--- src/rtl/pc_trace_buffer.sv ---
// PC trace buffer: captures fetch-stage PC/instruction pairs with a timestamp whenever the
// PC changes (or on the first enabled cycle) and queues them in a small FIFO for a consumer.
module pc_trace_buffer #(
    parameter int DEPTH = 8,
    parameter int TS_W  = 16
) (
    input  logic                     clk,
    input  logic                     reset_n,
    input  logic [31:0]              if_pc,
    input  logic [31:0]              if_instr,
    input  logic                     trace_en,
    input  logic                     clear,
    output logic                     tr_valid,
    input  logic                     tr_ready,
    output logic [31:0]              tr_pc,
    output logic [31:0]              tr_instr,
    output logic [TS_W-1:0]          tr_ts,
    output logic [$clog2(DEPTH):0]   level,
    output logic [7:0]               drop_cnt
);

    localparam int AW = $clog2(DEPTH);
    localparam int LW = AW + 1;
    localparam logic [LW-1:0] FULL_LVL = LW'(DEPTH);

    logic [TS_W-1:0] ts_r;
    logic [AW-1:0]   wr_ptr_r;
    logic [AW-1:0]   rd_ptr_r;
    logic [LW-1:0]   level_r;
    logic [7:0]      drop_cnt_r;
    logic [31:0]     last_pc_r;
    logic            first_flag_r;
    logic            tr_valid_r;
    logic [31:0]     head_pc_r;
    logic [31:0]     head_instr_r;
    logic [TS_W-1:0] head_ts_r;

    logic [31:0]     mem_pc_r    [DEPTH];
    logic [31:0]     mem_instr_r [DEPTH];
    logic [TS_W-1:0] mem_ts_r    [DEPTH];

    logic            capture_s;
    logic            pop_s;
    logic            full_s;
    logic            push_s;
    logic            drop_s;
    logic [LW-1:0]   level_nxt_s;
    logic [AW-1:0]   rd_ptr_nxt_s;
    logic [31:0]     head_pc_nxt_s;
    logic [31:0]     head_instr_nxt_s;
    logic [TS_W-1:0] head_ts_nxt_s;

    // Capture, push/pop and drop decisions for the current cycle.
    always_comb begin
        capture_s = trace_en && (first_flag_r || (if_pc != last_pc_r));
        pop_s     = tr_valid_r && tr_ready;
        full_s    = (level_r == FULL_LVL);
        push_s    = capture_s && (!full_s || pop_s);
        drop_s    = capture_s && full_s && !pop_s;
    end

    // Next occupancy, read pointer and head entry; clear empties everything.
    always_comb begin
        level_nxt_s  = level_r;
        rd_ptr_nxt_s = rd_ptr_r;
        if (clear) begin
            level_nxt_s  = {LW{1'b0}};
            rd_ptr_nxt_s = {AW{1'b0}};
        end else begin
            unique case ({push_s, pop_s})
                2'b10:   level_nxt_s = level_r + LW'(1);
                2'b01:   level_nxt_s = level_r - LW'(1);
                default: level_nxt_s = level_r;
            endcase
            if (pop_s) begin
                rd_ptr_nxt_s = rd_ptr_r + AW'(1);
            end else begin
                rd_ptr_nxt_s = rd_ptr_r;
            end
        end
        // The slot being written this cycle becomes the head when the FIFO drains onto it.
        if (push_s && (wr_ptr_r == rd_ptr_nxt_s)) begin
            head_pc_nxt_s    = if_pc;
            head_instr_nxt_s = if_instr;
            head_ts_nxt_s    = ts_r;
        end else begin
            head_pc_nxt_s    = mem_pc_r[rd_ptr_nxt_s];
            head_instr_nxt_s = mem_instr_r[rd_ptr_nxt_s];
            head_ts_nxt_s    = mem_ts_r[rd_ptr_nxt_s];
        end
    end

    // Free-running timestamp; only reset touches it.
    always_ff @(posedge clk or negedge reset_n) begin
        if (!reset_n) begin
            ts_r <= {TS_W{1'b0}};
        end else begin
            ts_r <= ts_r + TS_W'(1);
        end
    end

    // FIFO control, compare state, drop counter and registered head outputs.
    always_ff @(posedge clk or negedge reset_n) begin
        if (!reset_n) begin
            wr_ptr_r     <= {AW{1'b0}};
            rd_ptr_r     <= {AW{1'b0}};
            level_r      <= {LW{1'b0}};
            drop_cnt_r   <= 8'd0;
            last_pc_r    <= 32'd0;
            first_flag_r <= 1'b1;
            tr_valid_r   <= 1'b0;
            head_pc_r    <= 32'd0;
            head_instr_r <= 32'd0;
            head_ts_r    <= {TS_W{1'b0}};
        end else begin
            level_r      <= level_nxt_s;
            rd_ptr_r     <= rd_ptr_nxt_s;
            tr_valid_r   <= (level_nxt_s != {LW{1'b0}});
            head_pc_r    <= head_pc_nxt_s;
            head_instr_r <= head_instr_nxt_s;
            head_ts_r    <= head_ts_nxt_s;
            if (clear) begin
                wr_ptr_r     <= {AW{1'b0}};
                drop_cnt_r   <= 8'd0;
                first_flag_r <= 1'b1;
            end else begin
                if (push_s) begin
                    wr_ptr_r <= wr_ptr_r + AW'(1);
                end else begin
                    wr_ptr_r <= wr_ptr_r;
                end
                if (drop_s && (drop_cnt_r != 8'hFF)) begin
                    drop_cnt_r <= drop_cnt_r + 8'd1;
                end else begin
                    drop_cnt_r <= drop_cnt_r;
                end
                if (!trace_en) begin
                    first_flag_r <= 1'b1;
                end else if (capture_s) begin
                    first_flag_r <= 1'b0;
                    last_pc_r    <= if_pc;
                end else begin
                    first_flag_r <= first_flag_r;
                end
            end
        end
    end

    // Entry storage; contents are only meaningful between the pointers.
    always_ff @(posedge clk) begin
        if (push_s && !clear) begin
            mem_pc_r[wr_ptr_r]    <= if_pc;
            mem_instr_r[wr_ptr_r] <= if_instr;
            mem_ts_r[wr_ptr_r]    <= ts_r;
        end
    end

    assign tr_valid = tr_valid_r;
    assign tr_pc    = head_pc_r;
    assign tr_instr = head_instr_r;
    assign tr_ts    = head_ts_r;
    assign level    = level_r;
    assign drop_cnt = drop_cnt_r;

endmodule
--- config.mk ---
export PLATFORM = asap7
export DESIGN_NAME = pc_trace_buffer
export DESIGN_NICKNAME = d
export VERILOG_FILES = /design/src/rtl/pc_trace_buffer.sv
export SDC_FILE = /design/constraint.sdc
export NUM_CORES = 1
export LEC_CHECK = 0
export ABC_AREA = 1
export BUFFER_PORTS_ARGS = -buffer_cell BUFx2_ASAP7_75t_R
export CORE_MARGIN = 1.2
export CORE_UTILIZATION = 35
export CORNER = TC
export CTS_CLUSTER_DIAMETER = 8
export DETAILED_ROUTE_END_ITERATION = 10
export HOLD_SLACK_MARGIN = 5.0
export PLACE_DENSITY = 0.59
export SLEW_MARGIN = 40
export SYNTH_ARGS = -nofsm -noshare
export SYNTH_HDL_FRONTEND = slang
export SYNTH_SLANG_ARGS = --single-unit
--- constraint.sdc ---
# times in ps, capacitances in fF
create_clock -name clk -period 1240 [get_ports clk]
set_input_delay 186 -clock clk [delete_from_list [all_inputs] [get_ports clk]]
set_output_delay 186 -clock clk [all_outputs]
set_load 5 [all_outputs]
==> metrics, run 1 <==
Root Driver BUFx8; flop2flop setup slack 458 ps; drt wl/cell between 2 and 3 um; RR Startpoint tr_valid; CP max FO 61; register area 243 um2; Worst Path Arrival between 900 and 1000 ps; all-layer global routing usage 0.0919; combinational share of power 0.324; Area Growth Syn to Fin 7.74%; CTS buffer count between 40 and 50; clk buf depth 3; final RePlAce weighted congestion approximately 0.54; clock slew at reported path FFs between 15 and 20 ps; post-synthesis cell area 575 um2; Mean Syn Cell Area 0.126 um2; P_int 0.00177 W; cell leakage power between 500 and 600 nW; CTS sink count ~790; Starting Density 0.353; post-synth cell types 33; Final Power roughly 0.0026 W; vias in the first global route 37.4k; #FFs+latches synth roughly 800; row count ~150; hold buffer count at CTS 0; postcts setup bufs 0; CTS tree built; min cycle time layout about 840 ps; area of the multi-input gates ~290 um2; sw power about 0.00084 W; CP Class input port to register; DRT Wirelength 14,700 um; RR Endpoint tr_instr[7]; final setup fails 0; Post-Synthesis Cells between 4k and 5k; Final Cell Area a little over 600 um2; Via-to-Cell Ratio ~8.4; share of cells above drive strength 1 0.110; die area roughly 0.0018 mm2; hold depth 2; Worst Reg2Reg Path Length in Cells 15; fin. max-slew vios 0; Setup crit end kind register; non-filler cells, final around 5.0k; Peak Freq between 1 and 1.5 GHz; Max VDD drop 1.45 mV; biggest area consumer among synthesized cells DFFHQNx1; Skew-Pair Late Insertion Delay between 100 and 150 ps; Resized cells post-CTS 0; Worst Clk Skew around 13 ps; Clk pwr share 0.238; Placement Cell Area around 600 um2; first-pass GRT wire length 21,900 um; RSZ-0062 raised after global routing false; final setup TNS 0 ps; most common cell after layout, fill and taps aside AO21x1; Placed Cells slightly below 5k; gr ovfl total 0; I/O Buffers 161; Post-DRT Antenna Nets 0; Slowest cell on crit path NAND3x2; PwrDens 4210 mW/mm2; routed vias around 42k; Worst Setup Start Kind input port; Slew @ Worst Pin between 200 and 250 ps; first-iteration detailed-routing DRC count between 800 and 900; CP Buf/Inv Count 7; largest net degree at the start of global routing between 100 and 150; max-cap viol count 0; CORE AREA 0.00163 mm2; post-synth top area share 0.325; worst hold-check path type register to register; fin nets between 4k and 5k; drt first pass iters 4; number of fill cells in the layout slightly below 8k; most frequent CP cell BUFx12; n_diodes 0; DPL Wire Length 7770 um; register area share after synthesis 0.422; crit-path cells BUFx2, INVx1, NAND3x2, INVx5, BUFx24, NAND2x1, AND3x1, AND3x4, NAND2x2, BUFx12, BUFx12, BUFx6f, NAND3x1, OA21x2; I/O pin count approximately 160; CP peak stage delay around 96 ps; synth top area cells DFFHQNx1 32%, AO21x1 22%, NAND2x1 11%, OR3x1 9.8%, DFFASRHQNx1 9.8%; die height ~43 um; DRC 0; HP Start mem_instr_r[7][11]; worst rel slew slack 0.261; Worst Hold End mem_instr_r[7][11]; synth warn 1; sequential power share 0.438; H-Tree Depth 2; Final Hold Vio Count 0; most frequent cells in the layout 1,445 x AO21x1, 710 x NAND2x1, 644 x OR3x1; sw frac 0.321; Final Cycle Share 0.678; Top Family by Delay on Critical Path buffers and inverters; Worst EP required 1318 ps; post-layout util 0.381; Die W ~43 um; status completed
==> layout make-up <==
cell class | count | share of cell area
well taps | 373 | 0.0176
inverters | 191 | 0.0146
tie cells | 148 | 0.0105
clock buffers | 67 | 0.0294
clock inverters | 21 | 0.00631
flip-flops and latches | 788 | 0.392
repair buffers | 266 | 0.0627
multi-input cells | 3149 | 0.467
==> worst reg2reg max path: stages, from the launching register on <==
cell         delay [ps]
DFFASRHQNx1          64
INVx3                15
NAND2x2              23
OR3x2                52
NAND3x2              68
INVx5                70
BUFx24               52
NAND2x1              26
AND3x1               31
AND3x4               73
NAND2x2              42
BUFx12               42
BUFx12               44
BUFx6f               54
NAND3x1              77
OA21x2               27
==> power groups by stage <==
stage | Combinational, W | Clock [W] | Sequential (W)
finish | 0.000844 | 0.000620 | 0.00114
global route | 0.000881 | 0.000645 | 0.00115
CTS | 0.000828 | 0.000623 | 0.00114
detailed placement | 0.000825 | 0 | 0.00117
global placement | 0.000804 | 0 | 0.00117
floorplan | 0.000708 | 0 | 0.00114
==> worst max path at each step <==
stage | startpoint | end | depth (start not counted)
after floorplan | if_pc[4] | tr_valid | 15
after global placement | clear | tr_instr[4] | 11
after detailed placement | clear | tr_instr[5] | 14
after CTS | clear | tr_instr[5] | 14
after global routing | clear | tr_instr[7] | 14
final | clear | tr_instr[7] | 14
==> cells by family (layout without fill, tap and decap cells) <==
kind of cell,Yosys count,in the layout,share of synthesized area
buffers and inverters,637,545,0.0745
DFF,788,788,0.422
adders and majority gates,1,1,0.000355
xor gates and xnor gates,59,59,0.0165
and+or+nand+nor,1461,1461,0.229
other,1,148,0.0000761
AOI/OAI and AO/OA,1628,1628,0.257
==> synthesized netlist by cell type (all sizes together) <==
library cell	count
AO21	1445
NAND2	712
OR3	645
DFFHQN	640
BUF	446
INV	191
DFFASRHQN	148
OA21	67
OAI21	55
AO22	48
NAND3	40
NOR2	39
XOR2	39
XNOR2	20
AND3	11
AND2	7
AOI21	7
NOR3	7
OA211	4
AOI221	1
AOI22	1
FA	1
TIEHI	1
==> sequential cells by signal, summed over array words and instances (netlist names), 16 cells and up <==
signal	count
last_pc_r	32
mem_instr_r	256
mem_pc_r	256
mem_ts_r	128
tr_instr	32
tr_pc	32
tr_ts	16
ts_r	16
==> routing by layer <==
metal / global-route usage / wire length, um / up-vias
M1: - / - / 15400
M2: 0.240 / 6310 / 24000
M3: 0.182 / 6890 / 2474
M4: 0.0158 / 1330 / 148
M5: 0.00941 / 187 / 0
M6: 0 / 0 / 0
M7: 0 / 0 / -
==> stage by stage <==
step	worst slack (ps)	hold slack [ps]
final	399	63.2
after global routing	385	64.6
after CTS	440	63.5
after detailed placement	328	63.1
after global placement	294	63.1
after floorplan	697	48.3
Power figures use the tool's default switching activity.
==> run 2: changes to the inputs <==
--- a/config.mk
+++ b/config.mk
@@ -5,7 +5,7 @@
 export SDC_FILE = /design/constraint.sdc
 export NUM_CORES = 1
 export LEC_CHECK = 0
-export ABC_AREA = 1
+export ABC_AREA = 0
 export BUFFER_PORTS_ARGS = -buffer_cell BUFx2_ASAP7_75t_R
 export CORE_MARGIN = 1.2
 export CORE_UTILIZATION = 35
@@ -13,7 +13,7 @@
 export CTS_CLUSTER_DIAMETER = 8
 export DETAILED_ROUTE_END_ITERATION = 10
 export HOLD_SLACK_MARGIN = 5.0
-export PLACE_DENSITY = 0.59
+export PLACE_DENSITY = 0.61
 export SLEW_MARGIN = 40
 export SYNTH_ARGS = -nofsm -noshare
 export SYNTH_HDL_FRONTEND = slang
==> constraint.sdc (replaced) <==
# times in ps, capacitances in fF
create_clock -name clk -period 750 [get_ports clk]
set_input_delay 112.5 -clock clk [delete_from_list [all_inputs] [get_ports clk]]
set_output_delay 112.5 -clock clk [all_outputs]
set_load 5 [all_outputs]
==> run 2 against run 1 <==
  * Total power grew 74%
  * Setup slack got worse by 170 ps
  * Sequential share of layout area rose by 2.7 points
  * Count of clock-buffer cells in the layout grew 4
  * Global-route usage down 1.0 points
  * Synthesized area is 6.9% lower
  * Critical path type is now register to register
  * Largest cell class unchanged
  * Largest power group unchanged
==> metrics, run 2 <==
status completed; Mean Syn Cell Area 0.138 um2 (+9.6%); Worst EP required 845 ps (-473 ps); fin nets 4,062 (-13%); n_diodes 0 (unchanged); CTS sink count 788 (unchanged); Worst Setup Start Kind register; Via-to-Cell Ratio 7.84 (-6.5%); Slowest cell on crit path OR4x1; Setup crit end kind register; RSZ-0062 raised after global routing false; CP Class register to register; CP Buf/Inv Count 2 (-5); fin. max-slew vios 0 (unchanged); H-Tree Depth 2 (unchanged); worst rel slew slack 0.386 (+0.124); die area 0.00172 mm2 (-6.5%); min cycle time layout between 500 and 600 ps; Slew @ Worst Pin 197 ps (-39.8 ps); CORE AREA 0.00152 mm2 (-6.7%); ys flop type DFFHQNx1; Starting Density 0.352 (-0.000750); Final Cycle Share 0.701; Peak Freq 1.90 GHz; crit-path cells OR3x1, XOR2x2, NAND2x2, INVx4, XNOR2x2, OR4x1, BUFx6f, OA211x2, AO21x1; first-iteration detailed-routing DRC count 903 (+5.0%); Compound-Gate Fraction of Synth Area 0.256 (-0.000781); adder-cell share of the synthesized area 0.000382 (+0.0000264); Commonest cells post-synth 645 x AO21x1, 640 x DFFHQNx1, 417 x NOR2x1; DRC 0 (unchanged); Post-Synthesis Cells 3,885 (-15%); register area share after synthesis 0.454 (+0.0313); Area Growth Syn to Fin 8.38%; most frequent cells in the layout 645 x AO21x1, 640 x DFFHQNx1, 417 x NOR2x1; Top Registers mem_instr_r x256, mem_pc_r x256, mem_ts_r x128; drt first pass iters 4 (unchanged); Min Hold Slack 14.7 ps (-48.5 ps); XOR/XNOR Fraction of Synth Area 0.0116 (-0.00486); Synth async-reset ratio 0.188 (unchanged); synth top area cells DFFHQNx1 35%, AO21x1 11%, DFFASRHQNx1 10%, NOR2x1 6.8%, AOI211x1 5.9%; Root Driver BUFx8; Worst Path Arrival 621 ps (-298 ps); CTS tree built; routed vias 34.5k (-18%); M4 WL 1020 um (-23%); Worst Clk Skew 13.3 ps (+0.596 ps); Post-DRT Antenna Nets 0 (unchanged); CP max FO 48 (-21%); M2 Wirelength 5260 um (-17%); share of cells above drive strength 1 0.236 (+0.126); I/O Buffers 161 (unchanged); final setup TNS 0 ps (unchanged); synth warn 1 (unchanged); hold buffer count at CTS 0 (unchanged); postcts setup bufs 0 (unchanged); drt wl/cell 2.73 um (-7.3%); Top Family by Delay on Critical Path simple AND/OR/NAND/NOR gates; post-synth cell types 38 (+15%); Worst Reg2Reg Path Length in Cells 9 (-6); all-layer global routing usage 0.0819 (-0.00998); top-count cell post-synth AO21x1; post-synth top area share 0.349 (+0.0241); first-pass GRT wire length 17,900 um (-18%); Die W 41.5 um (-3.3%); largest net degree at the start of global routing 93 (-27%); Placed Cells 4,276 (-12%); largest family of logic cells by synthesized area compound AO/OA/AOI/OAI gates; post-synthesis cell area 535 um2 (-6.9%); clk buf depth 3 (unchanged); number of fill cells in the layout 7,043 (-10%); PwrDens 7790 mW/mm2 (+85%); I/O pin count 162 (unchanged); Skew-Pair Late Insertion Delay 110 ps (+4 ps); vias in the first global route 30.6k (-18%); M3 routed WL 5490 um (-20%); clock slew at reported path FFs 17 ps (+2 ps); max-cap viol count 0 (unchanged); gr ovfl total 0 (unchanged); CP peak stage delay 89 ps (-7 ps); final RePlAce weighted congestion 0.532 (-1.3%); non-filler cells, final 4,396 (-12%); Levels on crit path 9 (-5); #FFs+latches synth 788 (unchanged); cell leakage power 493 nW (-9.8%); biggest area consumer among synthesized cells DFFHQNx1; CTS buffer count 54 (+13%); Final Hold Vio Count 0 (unchanged); most common cell after layout, fill and taps aside AO21x1; DRT Wirelength 12,000 um (-19%); area of the multi-input gates 254 um2 (-12%); DPL Wire Length 7110 um (-8.5%); die height 41.5 um (-3.3%); final setup fails 0 (unchanged); Simple-Gate Fraction of Synth Area 0.207 (-0.0225); register area 243 um2 (unchanged); worst hold-check path type input port to async pin; row count 144 (-3.4%); Resized cells post-CTS 0 (unchanged); Max VDD drop 2.33 mV (+61%)
## run 2: cell families (layout without fill, tap and decap cells)
kind of cell    count (synthesis)  count (layout)
buf+inv                       605             608
fa+ha+maj                       1               1
simple gates                 1250            1250
other cells                     1             148
compound gates               1202            1202
flops                         788             788
xor+xnor                       38              38
## run 2: worst paths after layout
| path | start | end | slack, ps |
|---|---|---|---|
| worst max register to register | tr_valid | tr_ts[11] | 224 |
| worst max-delay path | tr_valid | tr_ts[11] | 224 |
| max in group asynchronous | reset_n | first_flag_r | 569 |
| min in group clk | trace_en | first_flag_r | 24 |
| worst min register to register | mem_ts_r[3][15] | mem_ts_r[3][15] | 54 |
| worst min-delay path | reset_n | tr_instr[30] | 15 |
## run 2: through the flow
step | util | worst slack [ps] | power (W) | cell area [um2]
after global routing | 0.382 | 216 | 0.00466 | 580
after global placement | 0.358 | 164 | 0.00345 | 543
final | 0.382 | 224 | 0.00452 | 580
after detailed placement | 0.362 | 163 | 0.00346 | 549
after CTS | 0.378 | 234 | 0.00453 | 574
after floorplan | - | 243 | 0.00322 | 541
## run 2: metal layers
metal,vias up,track usage,share of wire
M1,13100,-,-
M2,19500,0.210,0.44
M7,-,0,0
M5,2,0.0115,0.019
M3,1679,0.159,0.46
M6,0,0,0
M4,177,0.0185,0.085
## run 2: layout make-up
cell class	count	area share
Clock buffer	71	0.0336
Timing Repair Buffer	252	0.0509
Tap cell	361	0.0182
Tie cell	148	0.0112
Multi-Input combinational cell	2491	0.438
Sequential cell	788	0.419
Inverter	257	0.0197
Clock inverter	28	0.00963
## run 2: report_power, final
part           leakage (nW)  internal [W]  switching, W
clock network          35.3      0.000577      0.000517
registers               167       0.00181      0.000239
logic                   291      0.000730      0.000650
==> run 3: changes to the inputs <==
--- a/config.mk
+++ b/config.mk
@@ -13,7 +13,7 @@
 export CTS_CLUSTER_DIAMETER = 8
 export DETAILED_ROUTE_END_ITERATION = 10
 export HOLD_SLACK_MARGIN = 5.0
-export PLACE_DENSITY = 0.61
+export PLACE_DENSITY = 0.59
 export SLEW_MARGIN = 40
 export SYNTH_ARGS = -nofsm -noshare
 export SYNTH_HDL_FRONTEND = slang
==> constraint.sdc (replaced) <==
# times in ps, capacitances in fF
create_clock -name clk -period 490 [get_ports clk]
set_input_delay 73.5 -clock clk [delete_from_list [all_inputs] [get_ports clk]]
set_output_delay 73.5 -clock clk [all_outputs]
set_load 5 [all_outputs]
==> run 3 against run 2 <==
  * Sequential cell count stayed put
  * Final area is 2.1% higher
  * Clock power is 61% higher
  * First-iteration DRC count is 21% lower
  * Wire length is 2.1% higher
  * Sequential share of layout area is 0.85 points lower
  * Largest cell class unchanged
==> metrics, run 3 (same netlist as run 2, synthesis figures left out) <==
status completed; first-pass GRT wire length 18,200 um (+2.2%); Placed Cells 4,373 (+2.3%); vias in the first global route 31.2k (+1.7%); I/O Buffers 161 (unchanged); M2 Wirelength 5520 um (+4.9%); Slew @ Worst Pin 226 ps (+29.5 ps); row count 144 (unchanged); P_int 0.00482 W (+55%); combinational share of power 0.304 (about the same); Peak Freq 2.06 GHz (+8.2%); Max VDD drop 4.03 mV (+73%); fin nets 4,209 (+3.6%); M4 WL 885 um (-13%); Skew-Pair Late Insertion Delay 110 ps (about the same); max-cap viol count 0 (unchanged); CORE AREA 0.00152 mm2 (unchanged); final setup fails 0 (unchanged); worst rel slew slack 0.293 (-0.0923); n_diodes 0 (unchanged); first-iteration detailed-routing DRC count 715 (-21%); Worst Path Arrival 586 ps (-36 ps); Via-to-Cell Ratio 7.73 (-1.5%); DPL Wire Length 7190 um (+1.1%); routed vias 35.1k (+1.9%); Die W 41.5 um (unchanged); Final Cycle Share 0.992 (+0.291); Area Growth Syn to Fin 10.6%; Setup crit end kind register; Worst Setup Start Kind register; CTS tree built; CP max FO 3 (-94%); most frequent cells in the layout 645 x AO21x1, 640 x DFFHQNx1, 417 x NOR2x1; Clk pwr share 0.250 (+0.008); Post-DRT Antenna Nets 0 (unchanged); CTS sink count 788 (unchanged); I/O pin count 162 (unchanged); cell leakage power 505 nW (+2.2%); Worst Clk Skew 13.8 ps (+0.530 ps); CTS buffer count 55 (+1.9%); die height 41.5 um (unchanged); non-filler cells, final 4,545 (+3.4%); RSZ-0062 raised after global routing true; share of cells above drive strength 1 0.264 (+0.0274); M3 routed WL 5640 um (+2.7%); final RePlAce weighted congestion 0.533 (+0.21%); most common cell after layout, fill and taps aside AO21x1; DRT Wirelength 12,200 um (+2.1%); CP Class register to register; gr ovfl total 0 (unchanged); fin. max-slew vios 0 (unchanged); Worst EP required 590 ps (-256 ps); Starting Density 0.352 (unchanged); min cycle time layout 486 ps (-39.9 ps); Root Driver BUFx8; drt first pass iters 6 (+2); drt wl/cell 2.69 um (-1.3%); H-Tree Depth 2 (unchanged); die area 0.00172 mm2 (unchanged); clk buf depth 3 (unchanged); sequential power share 0.446 (-0.007); sw power 0.00219 W (+56%); clock slew at reported path FFs 18 ps (about the same); Final Hold Vio Count 0 (unchanged); PwrDens 11,800 mW/mm2 (+52%); Setup WS post-layout 4.08 ps (-220 ps); worst hold-check path type input port to register; sw frac 0.313 (+0.00147); Post-Place Setup Slack -30.1 ps (-193 ps); all-layer global routing usage 0.0837 (+0.00187); largest net degree at the start of global routing 193 (+110%); Top Registers mem_instr_r x256, mem_pc_r x256, mem_ts_r x128; DRC 0 (unchanged)
[run 3: cell count changes in the layout (fill, tap and decap cells not counted), moves of 4 or more]
cell and delta:
BUFx4f -4, BUFx16f -12, BUFx2 +63, BUFx6f +39, CKINVDCx14 +5, BUFx3 +63
[run 3: layer usage]
| metal | vias up | share of wire | track usage |
|---|---|---|---|
| M1 | 13400 | - | - |
| M2 | 20100 | 0.45 | 0.219 |
| M3 | 1452 | 0.46 | 0.162 |
| M4 | 162 | 0.072 | 0.0161 |
| M5 | 2 | 0.017 | 0.0107 |
| M6 | 0 | 0.000082 | 0 |
| M7 | - | 0 | 0 |
[run 3: what timing repair did]
item,4_1_cts,5_1_grt
setup endpoints to repair,0,1
hold endpoints to repair,272,0
hold buffers,66,0
setup buffers,0,1
[run 3: worst paths after layout]
kind	slack, ps	endpoint	cells past startpoint	from
setup / recovery	4	tr_valid	13	last_pc_r[0]
setup reg to reg	4	tr_valid	13	last_pc_r[0]
hold reg to reg	54	mem_ts_r[3][15]	1	mem_ts_r[3][15]
hold / removal	17	mem_instr_r[1][15]	3	if_instr[15]
max in group asynchronous	382	wr_ptr_r[1]	5	reset_n
min in group asynchronous	34	first_flag_r	4	reset_n
[run 3: cell type report]
class | count | area, um2
fill | 7110 | 926
timing repair buffer | 398 | 38.9
sequential | 788 | 243
tie | 148 | 6.47
multi-input combinational | 2491 | 254
clock inverter | 33 | 7.83
clock buffer | 69 | 19.9
tap | 361 | 10.5
inverter | 257 | 11.4
[run 3: metrics by stage]
step | total power [W] | cell area, um2 | utilization | setup TNS, ps | hold slack [ps]
floorplan | 0.00492 | 541 | - | 0 | 46.8
global placement | 0.00531 | 558 | 0.368 | -461 | 54.7
detailed placement | 0.00531 | 558 | 0.368 | -1224 | 55.0
CTS | 0.00704 | 591 | 0.389 | 0 | 5.08
global route | 0.00723 | 592 | 0.390 | -9.48 | 5.94
finish | 0.00701 | 592 | 0.390 | 0 | 16.9
[run 3: power by group through the flow]
| stage | combinational [W] | clock, W | sequential [W] |
|---|---|---|---|
| floorplan | 0.00177 | 0 | 0.00315 |
| global placement | 0.00212 | 0 | 0.00319 |
| detailed placement | 0.00213 | 0 | 0.00319 |
| CTS | 0.00215 | 0.00177 | 0.00313 |
| global route | 0.00225 | 0.00183 | 0.00315 |
| finish | 0.00213 | 0.00175 | 0.00312 |
[run 3: worst max-delay path, stage by stage (launching register included)]
cell and delay [ps]:
DFFASRHQNx1 72, XNOR2x1 29, OR4x1 52, OR3x1 37
OR5x1 54, NAND2x1 18, INVx1 14, FAx1 34
INVx1 16, OR4x1 36, OA211x2 32, XNOR2x2 26
AND2x2 20, OR4x1 32
